$ cat config.mk
export PLATFORM = ihp-sg13g2
export DESIGN_NAME = watch_multi_alarm_core
export DESIGN_NICKNAME = d
export VERILOG_FILES = /design/src/rtl/watch_pkg.sv /design/src/rtl/watch_time_counter.sv /design/src/rtl/watch_multi_alarm_core.sv
export SDC_FILE = /design/constraint.sdc
export NUM_CORES = 1
export LEC_CHECK = 0
export BUFFER_PORTS_ARGS = -buffer_cell sg13g2_buf_2
export CORE_MARGIN = 22
export CORE_UTILIZATION = 63
export CTS_CLUSTER_SIZE = 5
export DETAILED_ROUTE_END_ITERATION = 7
export PLACE_DENSITY = 0.87
export SYNTH_ARGS = -nofsm -noshare
export SYNTH_HDL_FRONTEND = slang
export SYNTH_HIERARCHICAL = 1
export SYNTH_SLANG_ARGS = --single-unit
$ cat constraint.sdc
create_clock -name clk -period 4 [get_ports clk]
set_clock_uncertainty 0.2 [all_clocks]
set_input_delay 0.6 -clock clk [delete_from_list [all_inputs] [get_ports clk]]
set_output_delay 0.6 -clock clk [all_outputs]
set_load 0.005 [all_outputs]
$ cat src/rtl/watch_pkg.sv
// rtl/watch_pkg.sv - shared types, limits and helpers for the watch timekeeping core
package watch_pkg;

    localparam int HH_W = 5;
    localparam int MM_W = 6;

    localparam logic [HH_W-1:0] MAX_HH = 5'd23;
    localparam logic [MM_W-1:0] MAX_MM = 6'd59;
    localparam logic [MM_W-1:0] MAX_SS = 6'd59;

    typedef enum logic [1:0] {
        IDLE    = 2'd0,
        RINGING = 2'd1,
        SNOOZED = 2'd2
    } ring_state_t;

    function automatic logic hhmm_valid(input logic [HH_W-1:0] h, input logic [MM_W-1:0] m);
        return (h <= MAX_HH) && (m <= MAX_MM);
    endfunction

endpackage

$ cat src/rtl/watch_time_counter.sv
// rtl/watch_time_counter.sv - second prescaler and 24 h hh:mm:ss counter with checked load
module watch_time_counter
    import watch_pkg::*;
#(
    parameter int TICKS_PER_SEC = 32768
) (
    input  logic            clk,
    input  logic            rst,
    input  logic            load_en,
    input  logic [HH_W-1:0] load_hh,
    input  logic [MM_W-1:0] load_mm,
    output logic [HH_W-1:0] hh,
    output logic [MM_W-1:0] mm,
    output logic [MM_W-1:0] ss,
    output logic            sec_pulse,
    output logic            load_err,
    output logic            minute_rollover
);

    localparam int PW = (TICKS_PER_SEC > 1) ? $clog2(TICKS_PER_SEC) : 1;
    localparam logic [PW-1:0] PRESC_TOP = PW'(TICKS_PER_SEC - 1);

    logic [PW-1:0] presc;
    logic [PW-1:0] presc_nxt;
    logic          load_ok;

    always_comb begin
        load_ok   = load_en && hhmm_valid(load_hh, load_mm);
        presc_nxt = (presc == PRESC_TOP) ? '0 : presc + 1'b1;
    end

    // sec_pulse is registered one edge ahead so it is high exactly while presc sits at the top
    always_ff @(posedge clk or negedge rst) begin
        if (!rst) begin
            presc           <= '0;
            sec_pulse       <= 1'b0;
            hh              <= '0;
            mm              <= '0;
            ss              <= '0;
            load_err        <= 1'b0;
            minute_rollover <= 1'b0;
        end else begin
            load_err        <= load_en && !load_ok;
            minute_rollover <= 1'b0;
            if (load_ok) begin
                hh        <= load_hh;
                mm        <= load_mm;
                ss        <= '0;
                presc     <= '0;
                sec_pulse <= (PRESC_TOP == '0);
            end else begin
                presc     <= presc_nxt;
                sec_pulse <= (presc_nxt == PRESC_TOP);
                if (sec_pulse) begin
                    if (ss == MAX_SS) begin
                        ss              <= '0;
                        minute_rollover <= 1'b1;
                        if (mm == MAX_MM) begin
                            mm <= '0;
                            hh <= (hh == MAX_HH) ? '0 : hh + 1'b1;
                        end else begin
                            mm <= mm + 1'b1;
                        end
                    end else begin
                        ss <= ss + 1'b1;
                    end
                end
            end
        end
    end

endmodule

$ cat src/rtl/watch_multi_alarm_core.sv
// rtl/watch_multi_alarm_core.sv - timekeeping core with alarm bank and ring/snooze state machine
module watch_multi_alarm_core
    import watch_pkg::*;
#(
    parameter int TICKS_PER_SEC = 32768,
    parameter int N_ALARMS      = 4,
    parameter int RING_SEC      = 60,
    parameter int SNOOZE_MIN    = 5,
    parameter int MAX_SNOOZE    = 3,
    localparam int IDX_W        = (N_ALARMS > 1) ? $clog2(N_ALARMS) : 1
) (
    input  logic             clk,
    input  logic             rst,
    input  logic             load_en,
    input  logic [HH_W-1:0]  load_hh,
    input  logic [MM_W-1:0]  load_mm,
    input  logic             alm_we,
    input  logic [IDX_W-1:0] alm_idx,
    input  logic [HH_W-1:0]  alm_hh,
    input  logic [MM_W-1:0]  alm_mm,
    input  logic             alm_en,
    input  logic             snooze,
    input  logic             dismiss,
    output logic [HH_W-1:0]  hh,
    output logic [MM_W-1:0]  mm,
    output logic [MM_W-1:0]  ss,
    output logic             sec_pulse,
    output logic             load_err,
    output logic             alarm_sound,
    output logic [IDX_W-1:0] alarm_idx,
    output logic             snoozed
);

    localparam int IDX_SPAN   = 1 << IDX_W;
    localparam int SNOOZE_SEC = SNOOZE_MIN * 60;
    localparam int RW         = (RING_SEC > 1) ? $clog2(RING_SEC) : 1;
    localparam int SW         = $clog2(SNOOZE_SEC + 1);
    localparam int CW         = (MAX_SNOOZE > 0) ? $clog2(MAX_SNOOZE + 1) : 1;

    localparam logic [IDX_SPAN-1:0] IDX_MASK     = IDX_SPAN'((32'd1 << N_ALARMS) - 32'd1);
    localparam logic [RW-1:0]       RING_LAST    = RW'(RING_SEC - 1);
    localparam logic [SW-1:0]       SNOOZE_LOAD  = SW'(SNOOZE_SEC);
    localparam logic [CW-1:0]       SNOOZE_LIMIT = CW'(MAX_SNOOZE);

    logic            tc_load_err;
    logic            alm_err;
    logic            minute_rollover;

    logic [HH_W-1:0] a_hh [IDX_SPAN];
    logic [MM_W-1:0] a_mm [IDX_SPAN];
    logic [IDX_SPAN-1:0] a_en;

    logic             alm_ok;
    logic             kill;
    logic             hit;
    logic [IDX_W-1:0] win;

    ring_state_t      state;
    logic [RW-1:0]    ring_cnt;
    logic [SW-1:0]    snz_left;
    logic [CW-1:0]    snooze_cnt;

    watch_time_counter #(
        .TICKS_PER_SEC(TICKS_PER_SEC)
    ) u_time (
        .clk            (clk),
        .rst            (rst),
        .load_en        (load_en),
        .load_hh        (load_hh),
        .load_mm        (load_mm),
        .hh             (hh),
        .mm             (mm),
        .ss             (ss),
        .sec_pulse      (sec_pulse),
        .load_err       (tc_load_err),
        .minute_rollover(minute_rollover)
    );

    assign load_err = tc_load_err | alm_err;

    // Scan from the top so the lowest matching channel is the one left in win
    always_comb begin
        alm_ok = alm_we && IDX_MASK[alm_idx] && hhmm_valid(alm_hh, alm_mm);
        kill   = alm_ok && (alm_idx == alarm_idx) && (state != IDLE);
        hit    = 1'b0;
        win    = '0;
        for (int i = N_ALARMS - 1; i >= 0; i--) begin
            if (a_en[i] && (a_hh[i] == hh) && (a_mm[i] == mm)) begin
                hit = 1'b1;
                win = IDX_W'(i);
            end
        end
    end

    always_ff @(posedge clk or negedge rst) begin
        if (!rst) begin
            for (int i = 0; i < IDX_SPAN; i++) begin
                a_hh[i] <= '0;
                a_mm[i] <= '0;
            end
            a_en    <= '0;
            alm_err <= 1'b0;
        end else begin
            alm_err <= alm_we && !alm_ok;
            if (alm_ok) begin
                a_hh[alm_idx] <= alm_hh;
                a_mm[alm_idx] <= alm_mm;
                a_en[alm_idx] <= alm_en;
            end
        end
    end

    always_ff @(posedge clk or negedge rst) begin
        if (!rst) begin
            state       <= IDLE;
            ring_cnt    <= '0;
            snz_left    <= '0;
            snooze_cnt  <= '0;
            alarm_sound <= 1'b0;
            alarm_idx   <= '0;
            snoozed     <= 1'b0;
        end else begin
            case (state)
                IDLE: begin
                    if (minute_rollover && hit) begin
                        state       <= RINGING;
                        alarm_idx   <= win;
                        ring_cnt    <= '0;
                        snooze_cnt  <= '0;
                        alarm_sound <= 1'b1;
                    end
                end
                RINGING: begin
                    if (dismiss || kill) begin
                        state       <= IDLE;
                        alarm_sound <= 1'b0;
                        alarm_idx   <= '0;
                    end else if (snooze && (snooze_cnt < SNOOZE_LIMIT)) begin
                        state       <= SNOOZED;
                        snooze_cnt  <= snooze_cnt + 1'b1;
                        snz_left    <= SNOOZE_LOAD;
                        alarm_sound <= 1'b0;
                        snoozed     <= 1'b1;
                    end else if (sec_pulse) begin
                        if (ring_cnt == RING_LAST) begin
                            state       <= IDLE;
                            alarm_sound <= 1'b0;
                            alarm_idx   <= '0;
                        end else begin
                            ring_cnt <= ring_cnt + 1'b1;
                        end
                    end
                end
                SNOOZED: begin
                    if (dismiss || kill) begin
                        state     <= IDLE;
                        snoozed   <= 1'b0;
                        alarm_idx <= '0;
                    end else if (sec_pulse) begin
                        if (snz_left == SW'(1)) begin
                            state       <= RINGING;
                            ring_cnt    <= '0;
                            snoozed     <= 1'b0;
                            alarm_sound <= 1'b1;
                        end else begin
                            snz_left <= snz_left - 1'b1;
                        end
                    end
                end
                default: begin
                    state       <= IDLE;
                    alarm_sound <= 1'b0;
                    alarm_idx   <= '0;
                    snoozed     <= 1'b0;
                end
            endcase
        end
    end

endmodule

# Yosys cells after proc, flatten, opt, wreduce, memory -nomap -nowiden
# Index checks and enable logic that the tools add are counted.
[word_totals] register_bits=107
[classes] add_sub_neg=7 magnitude_cmp=9 n_eq_ne=36 muxes=85 bitwise=3 reduce_logical=41
[ops] op="$mux 6" count=16
[ops] op="$mux 9" count=5
[ops] op="$mux 2" count=19
[ops] op="$eq 15x15->1 const B" count=2
[ops] op="$mux 15" count=2
[ops] op="$mux 5" count=6
[ops] op="$bwmux 24" count=1
[ops] op="$eq 6x6->1" count=4
[ops] op="$mux 1" count=23
[ops] op="$logic_and 1x1->1" count=21
[ops] op="$bwmux 20" count=1
[ops] op="$eq 5x5->1" count=4
[ops] op="$add 6x1->6 const B" count=3
[ops] op="$eq 6x6->1 const B" count=3
[ops] op="$ne 2x2->1 const B" count=9
[ops] op="$pmux 6 s3" count=1
[ops] op="$pmux 9 s2" count=1
[ops] op="$add 15x1->15 const B" count=1
[ops] op="$reduce_and 5->1" count=3
[ops] op="$demux 6 s2" count=1
[ops] op="$le 6x6->1 const B" count=2
[ops] op="$pmux 2 s3" count=2
[ops] op="$reduce_and 6->1" count=2
[ops] op="$reduce_bool 2->1" count=6
[ops] op="36 further kinds" count=43

# Logic depth before layout (Yosys ltp)
# Gate-level depths: netlist of the first run.
[depth] word_depth=10 mapped_depth=10 ltp_nobuf=7

# Hierarchy
# Netlist of the first run, hierarchy kept.
[by_module_without_submodules] mod="watch_multi_alarm_core" n_inst=1 cells_each=344 area_per_inst_um2=6720.5 seq_area_each_um2=3527.2
[by_module_without_submodules] mod="watch_time_counter" n_inst=1 cells_each=183 area_per_inst_um2=3173.3 seq_area_each_um2=1714.6

# Worst setup path before layout of the first run
# Ideal clock, no wire load.
[synth_path] path_kind="input -> register" startpoint="input alm_mm[3]" endpoint="register ring_cnt[2]" arrival_ns=1.537 required_ns=3.678 slack_ns=2.141 path_stages=9 path_buffers=2 cell_sequence="nand4_1 > nand3_1 > o21ai_1 > buf_4 > or3_1 > buf_4 > a221oi_1 > nor2b_2 > o21ai_1"
[synth_via] elab_chain_len=8
[synth_lines] item="start, declared" line="watch_multi_alarm_core.sv:20" text="input logic [MM_W-1:0] alm_mm,"
[synth_lines] item="$le 6x6->1 (*)" line="watch_pkg.sv:18" text="return (h <= MAX_HH) && (m <= MAX_MM);"
[synth_lines] item="$logic_and 1x1->1 (*)" line="watch_pkg.sv:18"
[synth_lines] item="$logic_and 1x1->1 (*)" line="watch_multi_alarm_core.sv:83" text="alm_ok = alm_we && IDX_MASK[alm_idx] && hhmm_valid(alm_hh, alm_mm);"
[synth_lines] item="$logic_and 1x1->1 (*) (2 in series)" line="watch_multi_alarm_core.sv:84" text="kill = alm_ok && (alm_idx == alarm_idx) && (state != IDLE);"
[synth_lines] item="$logic_or 1x1->1 (*)" line="watch_multi_alarm_core.sv:134, watch_multi_alarm_core.sv:155"
[synth_lines] item="$ne 2x2->1 (no line)"
[synth_lines] item="$reduce_and 9->1 (no line) (*)"
[synth_lines] item="end signal, assigned" line="watch_multi_alarm_core.sv:150" text="ring_cnt <= ring_cnt + 1'b1;"
[synth_lines] item="end, declared" line="watch_multi_alarm_core.sv:59" text="logic [RW-1:0] ring_cnt;"
# Mark *: on every way between the ends. The rest lies on a longest branch, timed or not.
# A chain may end at the register's enable or synchronous reset.

# Worst setup path after layout of the first run
[layout_path] startpoint="input alm_mm[2]" endpoint="register alarm_idx[1]"
[layout_via] elab_chain_len=8
[layout_lines] item="$le 6x6->1 (*)" line="watch_pkg.sv:18"
[layout_lines] item="$logic_and 1x1->1 (*)" line="watch_pkg.sv:18"
[layout_lines] item="$logic_and 1x1->1 (*)" line="watch_multi_alarm_core.sv:83"
[layout_lines] item="$logic_and 1x1->1 (*) (2 in series)" line="watch_multi_alarm_core.sv:84"
[layout_lines] item="$logic_or 1x1->1 (*)" line="watch_multi_alarm_core.sv:134, watch_multi_alarm_core.sv:155"
[layout_lines] item="$ne 3x2->1 (no line) (tied with other cells)"
[layout_lines] item="$reduce_and 5->1 (no line) / $pmux 2 s3 (equally long branches)"
[layout_lines] item="end signal, assigned" line="watch_multi_alarm_core.sv:127" text="alarm_idx <= win;"
[layout_lines] item="end, declared" line="watch_multi_alarm_core.sv:30" text="output logic [IDX_W-1:0] alarm_idx,"
# Marked as above.

==> results of run 1 <==
==> power by group through the flow <==
stage	logic, µW	registers, µW	clock network, µW
after detailed placement	298	1730	0
after floorplan	201	1710	0
after CTS	301	1720	563
after global placement	288	1730	0
final	300	1720	559
after global routing	328	1730	596
==> through the flow <==
step / utilization, % / total power (µW) / setup slack [ns]
after floorplan: - / 1908 / 2.141
after global placement: 69.36 / 2014 / 1.711
final: 72.14 / 2578 / 1.872
after CTS: 72.14 / 2582 / 1.942
after detailed placement: 69.36 / 2029 / 1.601
after global routing: 72.14 / 2657 / 1.839
==> logic make-up after synthesis <==
kind of cell	after synthesis
simple gates	197
buf+inv	33
compound gates	69
xor+xnor	69
flops	107
mux	52
==> tightest hold or removal path: stages, from the launching register on <==
cell      delay, ns
dfrbpq_1       0.18
o21ai_1        0.04
o21ai_1        0.04
==> synthesized netlist by cell type, types with 6 or more instances <==
library cell  number  area [µm²]
a21o_1             6       76.20
a21oi_1           14       127.0
and2_1             9       81.65
buf_1             10       72.58
dfrbpq_1         107        5242
inv_1             18       97.98
mux2_1            48       870.9
nand2_1           39       283.0
nand2b_1           8       72.58
nand3_1           19       172.4
nand4_1           19       206.8
nor2_1            37       268.5
nor2b_1           11       99.79
nor3_1            25       226.8
nor4_1             7       76.20
o21ai_1           43       390.1
or2_1              6       54.43
xnor2_1           55       798.3
xor2_1            14       203.2
==> area by class of cell <==
class                   instances  area share (%)
clock buffers                  17           3.599
repair buffers                 88           6.748
clock inverters                 5          0.2499
multi-input cells             387           40.37
inverters                      18          0.8997
flip-flops and latches        107           48.13
==> state kept, by name (all words and copies together) (netlist names) <==
| signal | count |
|---|---|
| a_en | 4 |
| alarm_idx | 2 |
| alm_err | 1 |
| u_time/mm | 6 |
| alarm_sound | 1 |
| u_time/load_err | 1 |
| state | 2 |
| a_hh | 20 |
| u_time/hh | 5 |
| u_time/minute_rollover | 1 |
| snz_left | 9 |
| u_time/ss | 6 |
| a_mm | 24 |
| u_time/presc | 15 |
| ring_cnt | 6 |
| snooze_cnt | 2 |
| u_time/sec_pulse | 1 |
| snoozed | 1 |
==> worst min-delay path by stage <==
stage / start / to / slack (ns) / depth (start not counted)
after floorplan: ring_cnt[1] / ring_cnt[1] / 0.06 / 1
after global placement: ring_cnt[1] / ring_cnt[1] / 0.08 / 1
after detailed placement: alarm_sound / alarm_sound / 0.09 / 2
after CTS: alarm_sound / alarm_sound / 0.1 / 2
after global routing: alarm_sound / alarm_sound / 0.13 / 2
final: alarm_sound / alarm_sound / 0.09 / 2
==> metal layers <==
layer,vias to the layer above,part of all wire (%),wire length [µm]
Metal5,-,0.10,18
Metal3,146,45,7996
Metal2,1903,50,8775
Metal4,7,4.5,791
Metal1,2100,-,-
==> results.yml, run 1 <==
power:
  internal_power_uw: 2098
  clkPwrFrac_pct: 21.7
  power_density_nw_per_um2: 236.7
  peakVddDrop_mv: 3.461
  swShare_pct: 18.61
  total_leakage_power_uw: 0.3340
  p_seq_share_pct: 66.7
  comb_power_share_pct: 11.6
  p_sw_uw: 479.7
yosys:
  synth-xor-area-share_pct: 10.12
  synth_comb_area_leader: "simple AND/OR/NAND/NOR gates"
  synthMuxAreaShare_pct: 9.609
  netlist_area_um2: 9894
  ys_warn_count: 4
  synthCells: 527
  synth_seq_area_share_pct: 52.98
  synth-simple-area-share_pct: 17.90
  synthFlopType: "dfrbpq_1"
  synth_cell_types: 33
  synth.net_count: 558
  synth-compound-area-share_pct: 6.803
  synth.avg_cell_area_um2: 18.77
  synth-seq-cells: 107
floorplan:
  pin_count: 54
  initial_core_util_pct: 65.54
  die-width_um: 169.3
  core_area_um2: 15100
  row_count: 32
  taps: 0
  dieArea_um2: 28670
  dieHeight_um: 169.3
global_route:
  use_metal3_pct: 13.58
  grt.overflow.total: 0
  antenna_found_initial: 0
  grt_max_degree: 17
  grt_first_pass_wirelength_um: 28040
  grt_pass1_vias: 4315
  grt_util_metal2_pct: 20.86
  grt_busiest_layer: "Metal2"
  grt_use_total_pct: 8.508
  use_metal4_pct: 0.4745
timing:
  drv_fanout: 1
  whs_ns: 0.09401
  slew_headroom_pct: 75.83
  tightest_slew_ns: 0.6059
  maxSlewViolCount: 0
  hold_viol: 0
  tns_ns: 0
  setup_violations: 0
  period_minus_slack_ns: 2.128
  post-route-period-util_pct: 53.20
  fmax_mhz: 469.9
  rsz0062_at_grt: "false"
layout:
  synthToLayoutAreaGrowth_pct: 10.07
  multi_input_area_um2: 4396
  final_cells: 622
  final_area_um2: 10890
  final_common_cell: "dfrbpq_1"
  drive_above_1_share_pct: 12.70
  nets: 650
  fillers: 639
  regArea_um2: 5242
  mostFrequentLayoutCells: "dfrbpq_1, xnor2_1, buf_2, mux2_1, o21ai_1"
  diodes: 0
clocking:
  clk_latency_ns: 0.34
  cts_made_buffers: 17
  cts-root-buf: "buf_4"
  cts_hold_buf: 0
  cts_tree: "done"
  cts.sinks: 107
  ctsResizeCount: 0
  cts_buffer_depth: 2
  clk_pin_slew_ns: 0.04
  htreeDepth: 4
  cts_setup_buffers: 0
route:
  vias: 4156
  wl_um: 17580
  first_pass_iters: 4
  drtAntennaViolNets: 0
  via_per_inst: 6.682
  drc: 0
  drtIter0Drc: 202
  wl_per_cell_um: 28.27
setup_path:
  r2r_cells: 8
  start_kind: "input pin"
  critPathArrivalTime_ns: 2.15
  crit_path_start: "alm_mm[2]"
  path_cells: "buf_2 > nand4_1 > nand3_1 > o21ai_1 > nor2b_1 > a221oi_1 > a21oi_1 > a21oi_1"
  worst_path_largest_cell_delay_ns: 0.40
  cp_slowest_cell: "o21ai_1"
  critPathMaxFanout: 8
  ff2ff_setup_slack_ns: 2.07
  r2r-start: "u_time/mm[2]"
  worstSetupPathDepth: 8
  r2r_end: "ring_cnt[1]"
  critPathRequiredTime_ns: 4.02
  crit_path_end_kind: "register"
  path_class: "input pin to register"
  path_buf_inv: 1
  crit_path_frequent_cell: "a21oi_1"
  crit_end: "alarm_idx[1]"
  critical-path-top-delay-family: "compound AO/OA/AOI/OAI gates"
place:
  place_inst: 600
  io_buffer_count: 53
  globalplace.congestion: 0.5387
  placed_cell_area_um2: 10470
  hpwl_um: 13420
job:
  cap_violations: 0
status:
  status: "finished, violations left"
  violations: "max-fanout violations"
worst_hold_path:
  hp-class: "register to register"
Power figures use the tool's default switching activity.
==> run 2, diff against run 1 <==
--- a/config.mk
+++ b/config.mk
@@ -5,12 +5,13 @@
 export SDC_FILE = /design/constraint.sdc
 export NUM_CORES = 1
 export LEC_CHECK = 0
+export ABC_AREA = 1
 export BUFFER_PORTS_ARGS = -buffer_cell sg13g2_buf_2
 export CORE_MARGIN = 22
-export CORE_UTILIZATION = 63
+export CORE_UTILIZATION = 60
 export CTS_CLUSTER_SIZE = 5
 export DETAILED_ROUTE_END_ITERATION = 7
-export PLACE_DENSITY = 0.87
+export PLACE_DENSITY = 0.83
 export SYNTH_ARGS = -nofsm -noshare
 export SYNTH_HDL_FRONTEND = slang
 export SYNTH_HIERARCHICAL = 1
==> constraint.sdc (replaced) <==
create_clock -name clk -period 2.05 [get_ports clk]
set_clock_uncertainty 0.2 [all_clocks]
set_input_delay 0.3075 -clock clk [delete_from_list [all_inputs] [get_ports clk]]
set_output_delay 0.3075 -clock clk [all_outputs]
set_load 0.005 [all_outputs]
==> results.yml, run 2 <==
yosys:
  yosysTopAreaCell: "dfrbpq_1"
  synth_seq_area_share_pct: 49.39
  synth-compound-area-share_pct: 10.08
  yosysMostFrequentCell: "nand2_1"
  synth.net_count: 799
  netlist.area_leader.share_pct: 49.39
  synth_comb_area_leader: "simple AND/OR/NAND/NOR gates"
  synth-seq-cells: 107
  synth-xor-area-share_pct: 2.736
  synthTopCellsByArea: "dfrbpq_1, nand2_1, nor2_1"
  synthCells: 768
  synth.avg_cell_area_um2: 13.82
  netlist_area_um2: 10610
  synthMuxAreaShare_pct: 0
  synth_cell_types: 29
  synth_common_cells: "nand2_1, dfrbpq_1, inv_1, nor2_1, o21ai_1"
  synthFlopType: "dfrbpq_1"
  synth-simple-area-share_pct: 29.32
  ys_warn_count: 4
route:
  wirelength_metal2_um: 10490
  drc: 0
  drtIter0Drc: 326
  wl_per_cell_um: 23.09
  wl_um: 20710
  first_pass_iters: 4
  top_layer: "Metal5"
  via_per_inst: 6.072
  vias: 5447
  wl_metal4_um: 1132
  drtAntennaViolNets: 0
  route.metal3.wl_um: 9073
timing:
  drv_fanout: 1
  setup_violations: 0
  period_minus_slack_ns: 1.830
  slew_headroom_pct: 86.23
  tns_ns: 0
  tightest_slew_ns: 0.3454
  rsz0062_at_grt: "false"
  maxSlewViolCount: 0
  hold_viol: 0
  fmax_mhz: 546.5
  post-route-period-util_pct: 89.25
place:
  placed_cell_area_um2: 11270
  hpwl_um: 16370
  globalplace.congestion: 0.5077
  io_buffer_count: 53
  place_inst: 854
layout:
  drive_above_1_share_pct: 12.82
  final_cells: 897
  mostFrequentLayoutCells: "nand2_1, inv_1, dfrbpq_1, nor2_1, o21ai_1"
  final_area_um2: 12030
  final_common_cell: "nand2_1"
  nets: 925
  largest_register_ffs: 24
  reg.largest.list: "a_mm: 24 flops, a_hh: 20 flops, u_time/presc: 15 flops"
  diodes: 0
  synthToLayoutAreaGrowth_pct: 13.39
  top_register: "a_mm"
  postLayoutCoreUtil_pct: 68.65
setup_path:
  crit_path_end_kind: "register"
  path_class: "register to register"
  r2r_cells: 13
  crit_path_start: "u_time/mm[0]"
  ff2ff_setup_slack_ns: 0.22
  critPathRequiredTime_ns: 2.08
  worst_path_largest_cell_delay_ns: 0.21
  r2r-start: "u_time/mm[0]"
  start_kind: "register"
  cp_slowest_cell: "dfrbpq_1"
  critPathMaxFanout: 8
  r2r_end: "ring_cnt[5]"
  critPathArrivalTime_ns: 1.86
  path_cells: "buf_1 > inv_2 > nand2_1 > nand2_1 > nor2_1 > nand2_1 > nor3_1 > nor2_1 > a21oi_2 > buf_1 > nand2_2 > nand2_1 > nand2_1"
  crit_end: "ring_cnt[5]"
  crit_path_frequent_cell: "nand2_1"
clocking:
  ctsResizeCount: 0
  cts-root-buf: "buf_4"
  cts_buffer_depth: 2
  htreeDepth: 4
  cts.sinks: 107
  clk_latency_ns: 0.34
  clk_pin_slew_ns: 0.04
  cts_tree: "done"
  cts_made_buffers: 17
status:
  violations: "max-fanout violations"
  status: "finished, violations left"
power:
  power_density_nw_per_um2: 439.3
  peakVddDrop_mv: 5.616
  total_leakage_power_uw: 0.4186
floorplan:
  pin_count: 54
  dieArea_um2: 31330
  row_count: 35
  taps: 0
  initial_core_util_pct: 60.55
  die-width_um: 177.0
  dieHeight_um: 177.0
  core_area_um2: 17530
global_route:
  grt_first_pass_wirelength_um: 33190
  antenna_found_initial: 0
  grt_use_total_pct: 9.156
  grt_pass1_vias: 5390
  grt_max_degree: 17
  grt.overflow.total: 0
job:
  cap_violations: 0
worst_hold_path:
  hp-class: "input pin to register"
-- run 2: changes by cell type in the layout (fill, tap and decap cells not counted), moves of 15 or more --
cell           before  now
nand2_1            39  175
inv_1              23  107
nor2_1             37  101
mux2_1             48    0
xnor2_1            55   15
o21ai_1            43   76
dlygate4sd3_1       0   21
inv_2               0   18
buf_1              35   50
-- run 2: power breakdown --
group	switching (µW)	internal, µW
Clock	505	597
Sequential	203	3180
Combinational	452	347
Total	1160	4130
-- run 2: what timing repair did --
item | in CTS | in global routing
hold endpoints to repair | 47 | 3
setup buffers | 0 | 0
hold buffers | 19 | 2
-- run 2: critical path: cells and delay by family, from the launching register on --
family | cells | cell delay [ns]
simple gates | 9 | 0.74
buf+inv | 3 | 0.44
flops | 1 | 0.21
compound gates | 1 | 0.12
-- run 2: stage by stage --
step,hold WS (ns),setup slack (ns),power (µW)
final,0.03511,0.2203,5286
after global routing,0.009585,0.05191,5499
after CTS,0.0002043,0.2324,5299
after detailed placement,0.08214,0.2352,4178
after global placement,0.08029,0.2927,4141
after floorplan,0.06576,0.6011,3857
-- run 2: final cells by class --
class / count / area [µm²]
Fill cell: 819 / 5494
Timing Repair Buffer: 127 / 1214
Multi-Input combinational cell: 521 / 4473
Sequential cell: 107 / 5242
Clock buffer: 17 / 391.9
Inverter: 120 / 685.8
Clock inverter: 5 / 27.22
-- run 2: worst min path at each step --
stage | startpoint | cells past startpoint | to
CTS | rst | 1 | a_hh[12]
global route | dismiss | 4 | state[0]
floorplan | a_en[3] | 2 | a_en[3]
detailed placement | a_mm[12] | 2 | a_mm[12]
finish | dismiss | 4 | state[0]
global placement | a_mm[12] | 2 | a_mm[12]
-- run 2: metal layers --
metal   GRT usage [%]  vias to the layer above
Metal4        0.04383                        2
Metal1              -                     2739
Metal5              0                        -
Metal3          14.31                      228
Metal2          23.35                     2478
-- run 2: logic make-up (layout without fill, tap and decap cells) --
logic type / count (synthesis) / in the layout
and+or+nand+nor: 387 / 387
xor gates and xnor gates: 20 / 20
buffers and inverters: 140 / 269
AOI/OAI and AO/OA: 114 / 114
DFF: 107 / 107
==> run 3, diff against run 2 <==
--- a/config.mk
+++ b/config.mk
@@ -5,13 +5,12 @@
 export SDC_FILE = /design/constraint.sdc
 export NUM_CORES = 1
 export LEC_CHECK = 0
-export ABC_AREA = 1
 export BUFFER_PORTS_ARGS = -buffer_cell sg13g2_buf_2
 export CORE_MARGIN = 22
-export CORE_UTILIZATION = 60
+export CORE_UTILIZATION = 59
 export CTS_CLUSTER_SIZE = 5
 export DETAILED_ROUTE_END_ITERATION = 7
-export PLACE_DENSITY = 0.83
+export PLACE_DENSITY = 0.82
 export SYNTH_ARGS = -nofsm -noshare
 export SYNTH_HDL_FRONTEND = slang
 export SYNTH_HIERARCHICAL = 1
==> results.yml, run 3 (synthesis gave the netlist of run 1 again) <==
layout:
  largest_register_ffs: 24
  mostFrequentLayoutCells: "dfrbpq_1, xnor2_1, buf_2, mux2_1"
  nets: 684
  final_area_um2: 11370
  final_cells: 656
  drive_above_1_share_pct: 12.65
  synthToLayoutAreaGrowth_pct: 14.91
  final_common_cell: "dfrbpq_1"
  top_register: "a_mm"
  diodes: 0
  reg.largest.list: "a_mm: 24 flops, a_hh: 20 flops, u_time/presc: 15 flops"
route:
  drtIter0Drc: 257
  vias: 4391
  drc: 0
  wl_um: 19080
  route.metal3.wl_um: 8215
  via_per_inst: 6.694
  first_pass_iters: 4
  drtAntennaViolNets: 0
  wl_per_cell_um: 29.09
  wl_metal4_um: 862
  wirelength_metal2_um: 9987
clocking:
  cts_setup_buffers: 0
  cts_buffer_depth: 2
  cts-root-buf: "buf_4"
  cts.sinks: 107
  cts_made_buffers: 17
  htreeDepth: 4
  clk_pin_slew_ns: 0.04
  clk_latency_ns: 0.34
  cts_tree: "done"
setup_path:
  ff2ff_setup_slack_ns: 0.20
  critPathRequiredTime_ns: 2.07
  path_cells: "dlygate4sd3_1 > buf_2 > nand4_1 > nand3_1 > o21ai_1 > or3_1 > a221oi_1 > nor2b_2 > o21ai_1"
  r2r-start: "u_time/hh[1]"
  crit_path_frequent_cell: "o21ai_1"
  start_kind: "input pin"
  r2r_cells: 7
  path_class: "input pin to register"
  r2r_end: "ring_cnt[1]"
  cp_slowest_cell: "dlygate4sd3_1"
  worst_path_largest_cell_delay_ns: 0.36
  critPathArrivalTime_ns: 1.93
  critPathMaxFanout: 8
  crit_path_start: "alm_mm[5]"
  crit_path_end_kind: "register"
global_route:
  grt_pass1_vias: 4473
  grt_first_pass_wirelength_um: 30180
  grt.overflow.total: 0
  grt_max_degree: 17
  antenna_found_initial: 0
  grt_use_total_pct: 8.702
place:
  io_buffer_count: 53
  globalplace.congestion: 0.5263
  place_ws_ns: 0.2065
  hpwl_um: 14310
  place_inst: 610
  placed_cell_area_um2: 10550
floorplan:
  pin_count: 54
  taps: 0
  dieHeight_um: 173.5
  initial_core_util_pct: 59.62
  row_count: 34
  die-width_um: 173.5
  core_area_um2: 16590
  dieArea_um2: 30100
timing:
  worst_slack_ns: 0.1413
  whs_ns: 0.06515
  post-route-period-util_pct: 93.11
  hold_viol: 0
  tightest_slew_ns: 0.3334
  slew_headroom_pct: 86.70
  period_minus_slack_ns: 1.909
  setup_violations: 0
  drv_fanout: 1
  tns_ns: 0
  maxSlewViolCount: 0
  rsz0062_at_grt: "false"
  fmax_mhz: 523.9
worst_hold_path:
  whs_endpoint: "snz_left[1]"
  hp-class: "input pin to register"
  min_path_cells: 3
  min_from: "snooze"
status:
  violations: "max-fanout violations"
  status: "finished, violations left"
job:
  cap_violations: 0
power:
  peakVddDrop_mv: 5.930
  total_leakage_power_uw: 0.4059
  power_density_nw_per_um2: 448.1
-- run 3: cell count changes in the layout (fill, tap and decap cells not counted), moves of 13 or more --
cell     change
inv_1       -84
mux2_1      +48
nor2_1      -64
nand2_1    -137
xnor2_1     +40
inv_2       -18
o21ai_1     -33
nand3_1     -13
-- run 3: metal layers --
layer,global-route usage [%],vias to the layer above,part of all wire [%]
Metal5,0,-,0.079
Metal1,-,2178,-
Metal3,13.38,138,43
Metal4,0.3142,2,4.5
Metal2,22.19,2073,52
-- run 3: final cells by class --
cell class	instances	area (µm²)
timing repair buffer	122	1203
clock inverter	5	27.22
fill	728	5225
multi-input combinational	387	4407
clock buffer	17	391.9
inverter	18	97.98
sequential	107	5242
-- run 3: worst max path at each step --
stage                  endpoint  slack (ns)  cells past startpoint
finish              ring_cnt[2]        0.14                      9
global route        snz_left[2]        0.03                     10
CTS                 snz_left[2]        0.18                     10
detailed placement  snz_left[2]        0.21                      9
global placement    snz_left[2]        0.28                      9
floorplan           ring_cnt[2]        0.48                      9
-- run 3: timing repair --
action,4_1_cts,5_1_grt
hold endpoints to repair,59,0
gates resized for setup,0,2
setup endpoints to repair,0,2
hold buffers,24,0
-- run 3: metrics by stage --
stage / power, µW / util, %
after floorplan: 3723 / -
after CTS: 5094 / 68.45
final: 5095 / 68.51
after global routing: 5266 / 68.51
after global placement: 3940 / 63.56
after detailed placement: 3979 / 63.56
-- run 3: worst max-delay path, delay by kind of cell --
kind / cells / cell delay [ns]
AND/OR/NAND/NOR: 4 / 0.76
buffers and inverters: 2 / 0.48
AO/OA/AOI/OAI: 3 / 0.38
-- run 3: where the power goes --
| part | internal [µW] | switching, µW |
|---|---|---|
| Sequential | 3170 | 193 |
| Clock | 597 | 492 |
| Combinational | 353 | 289 |
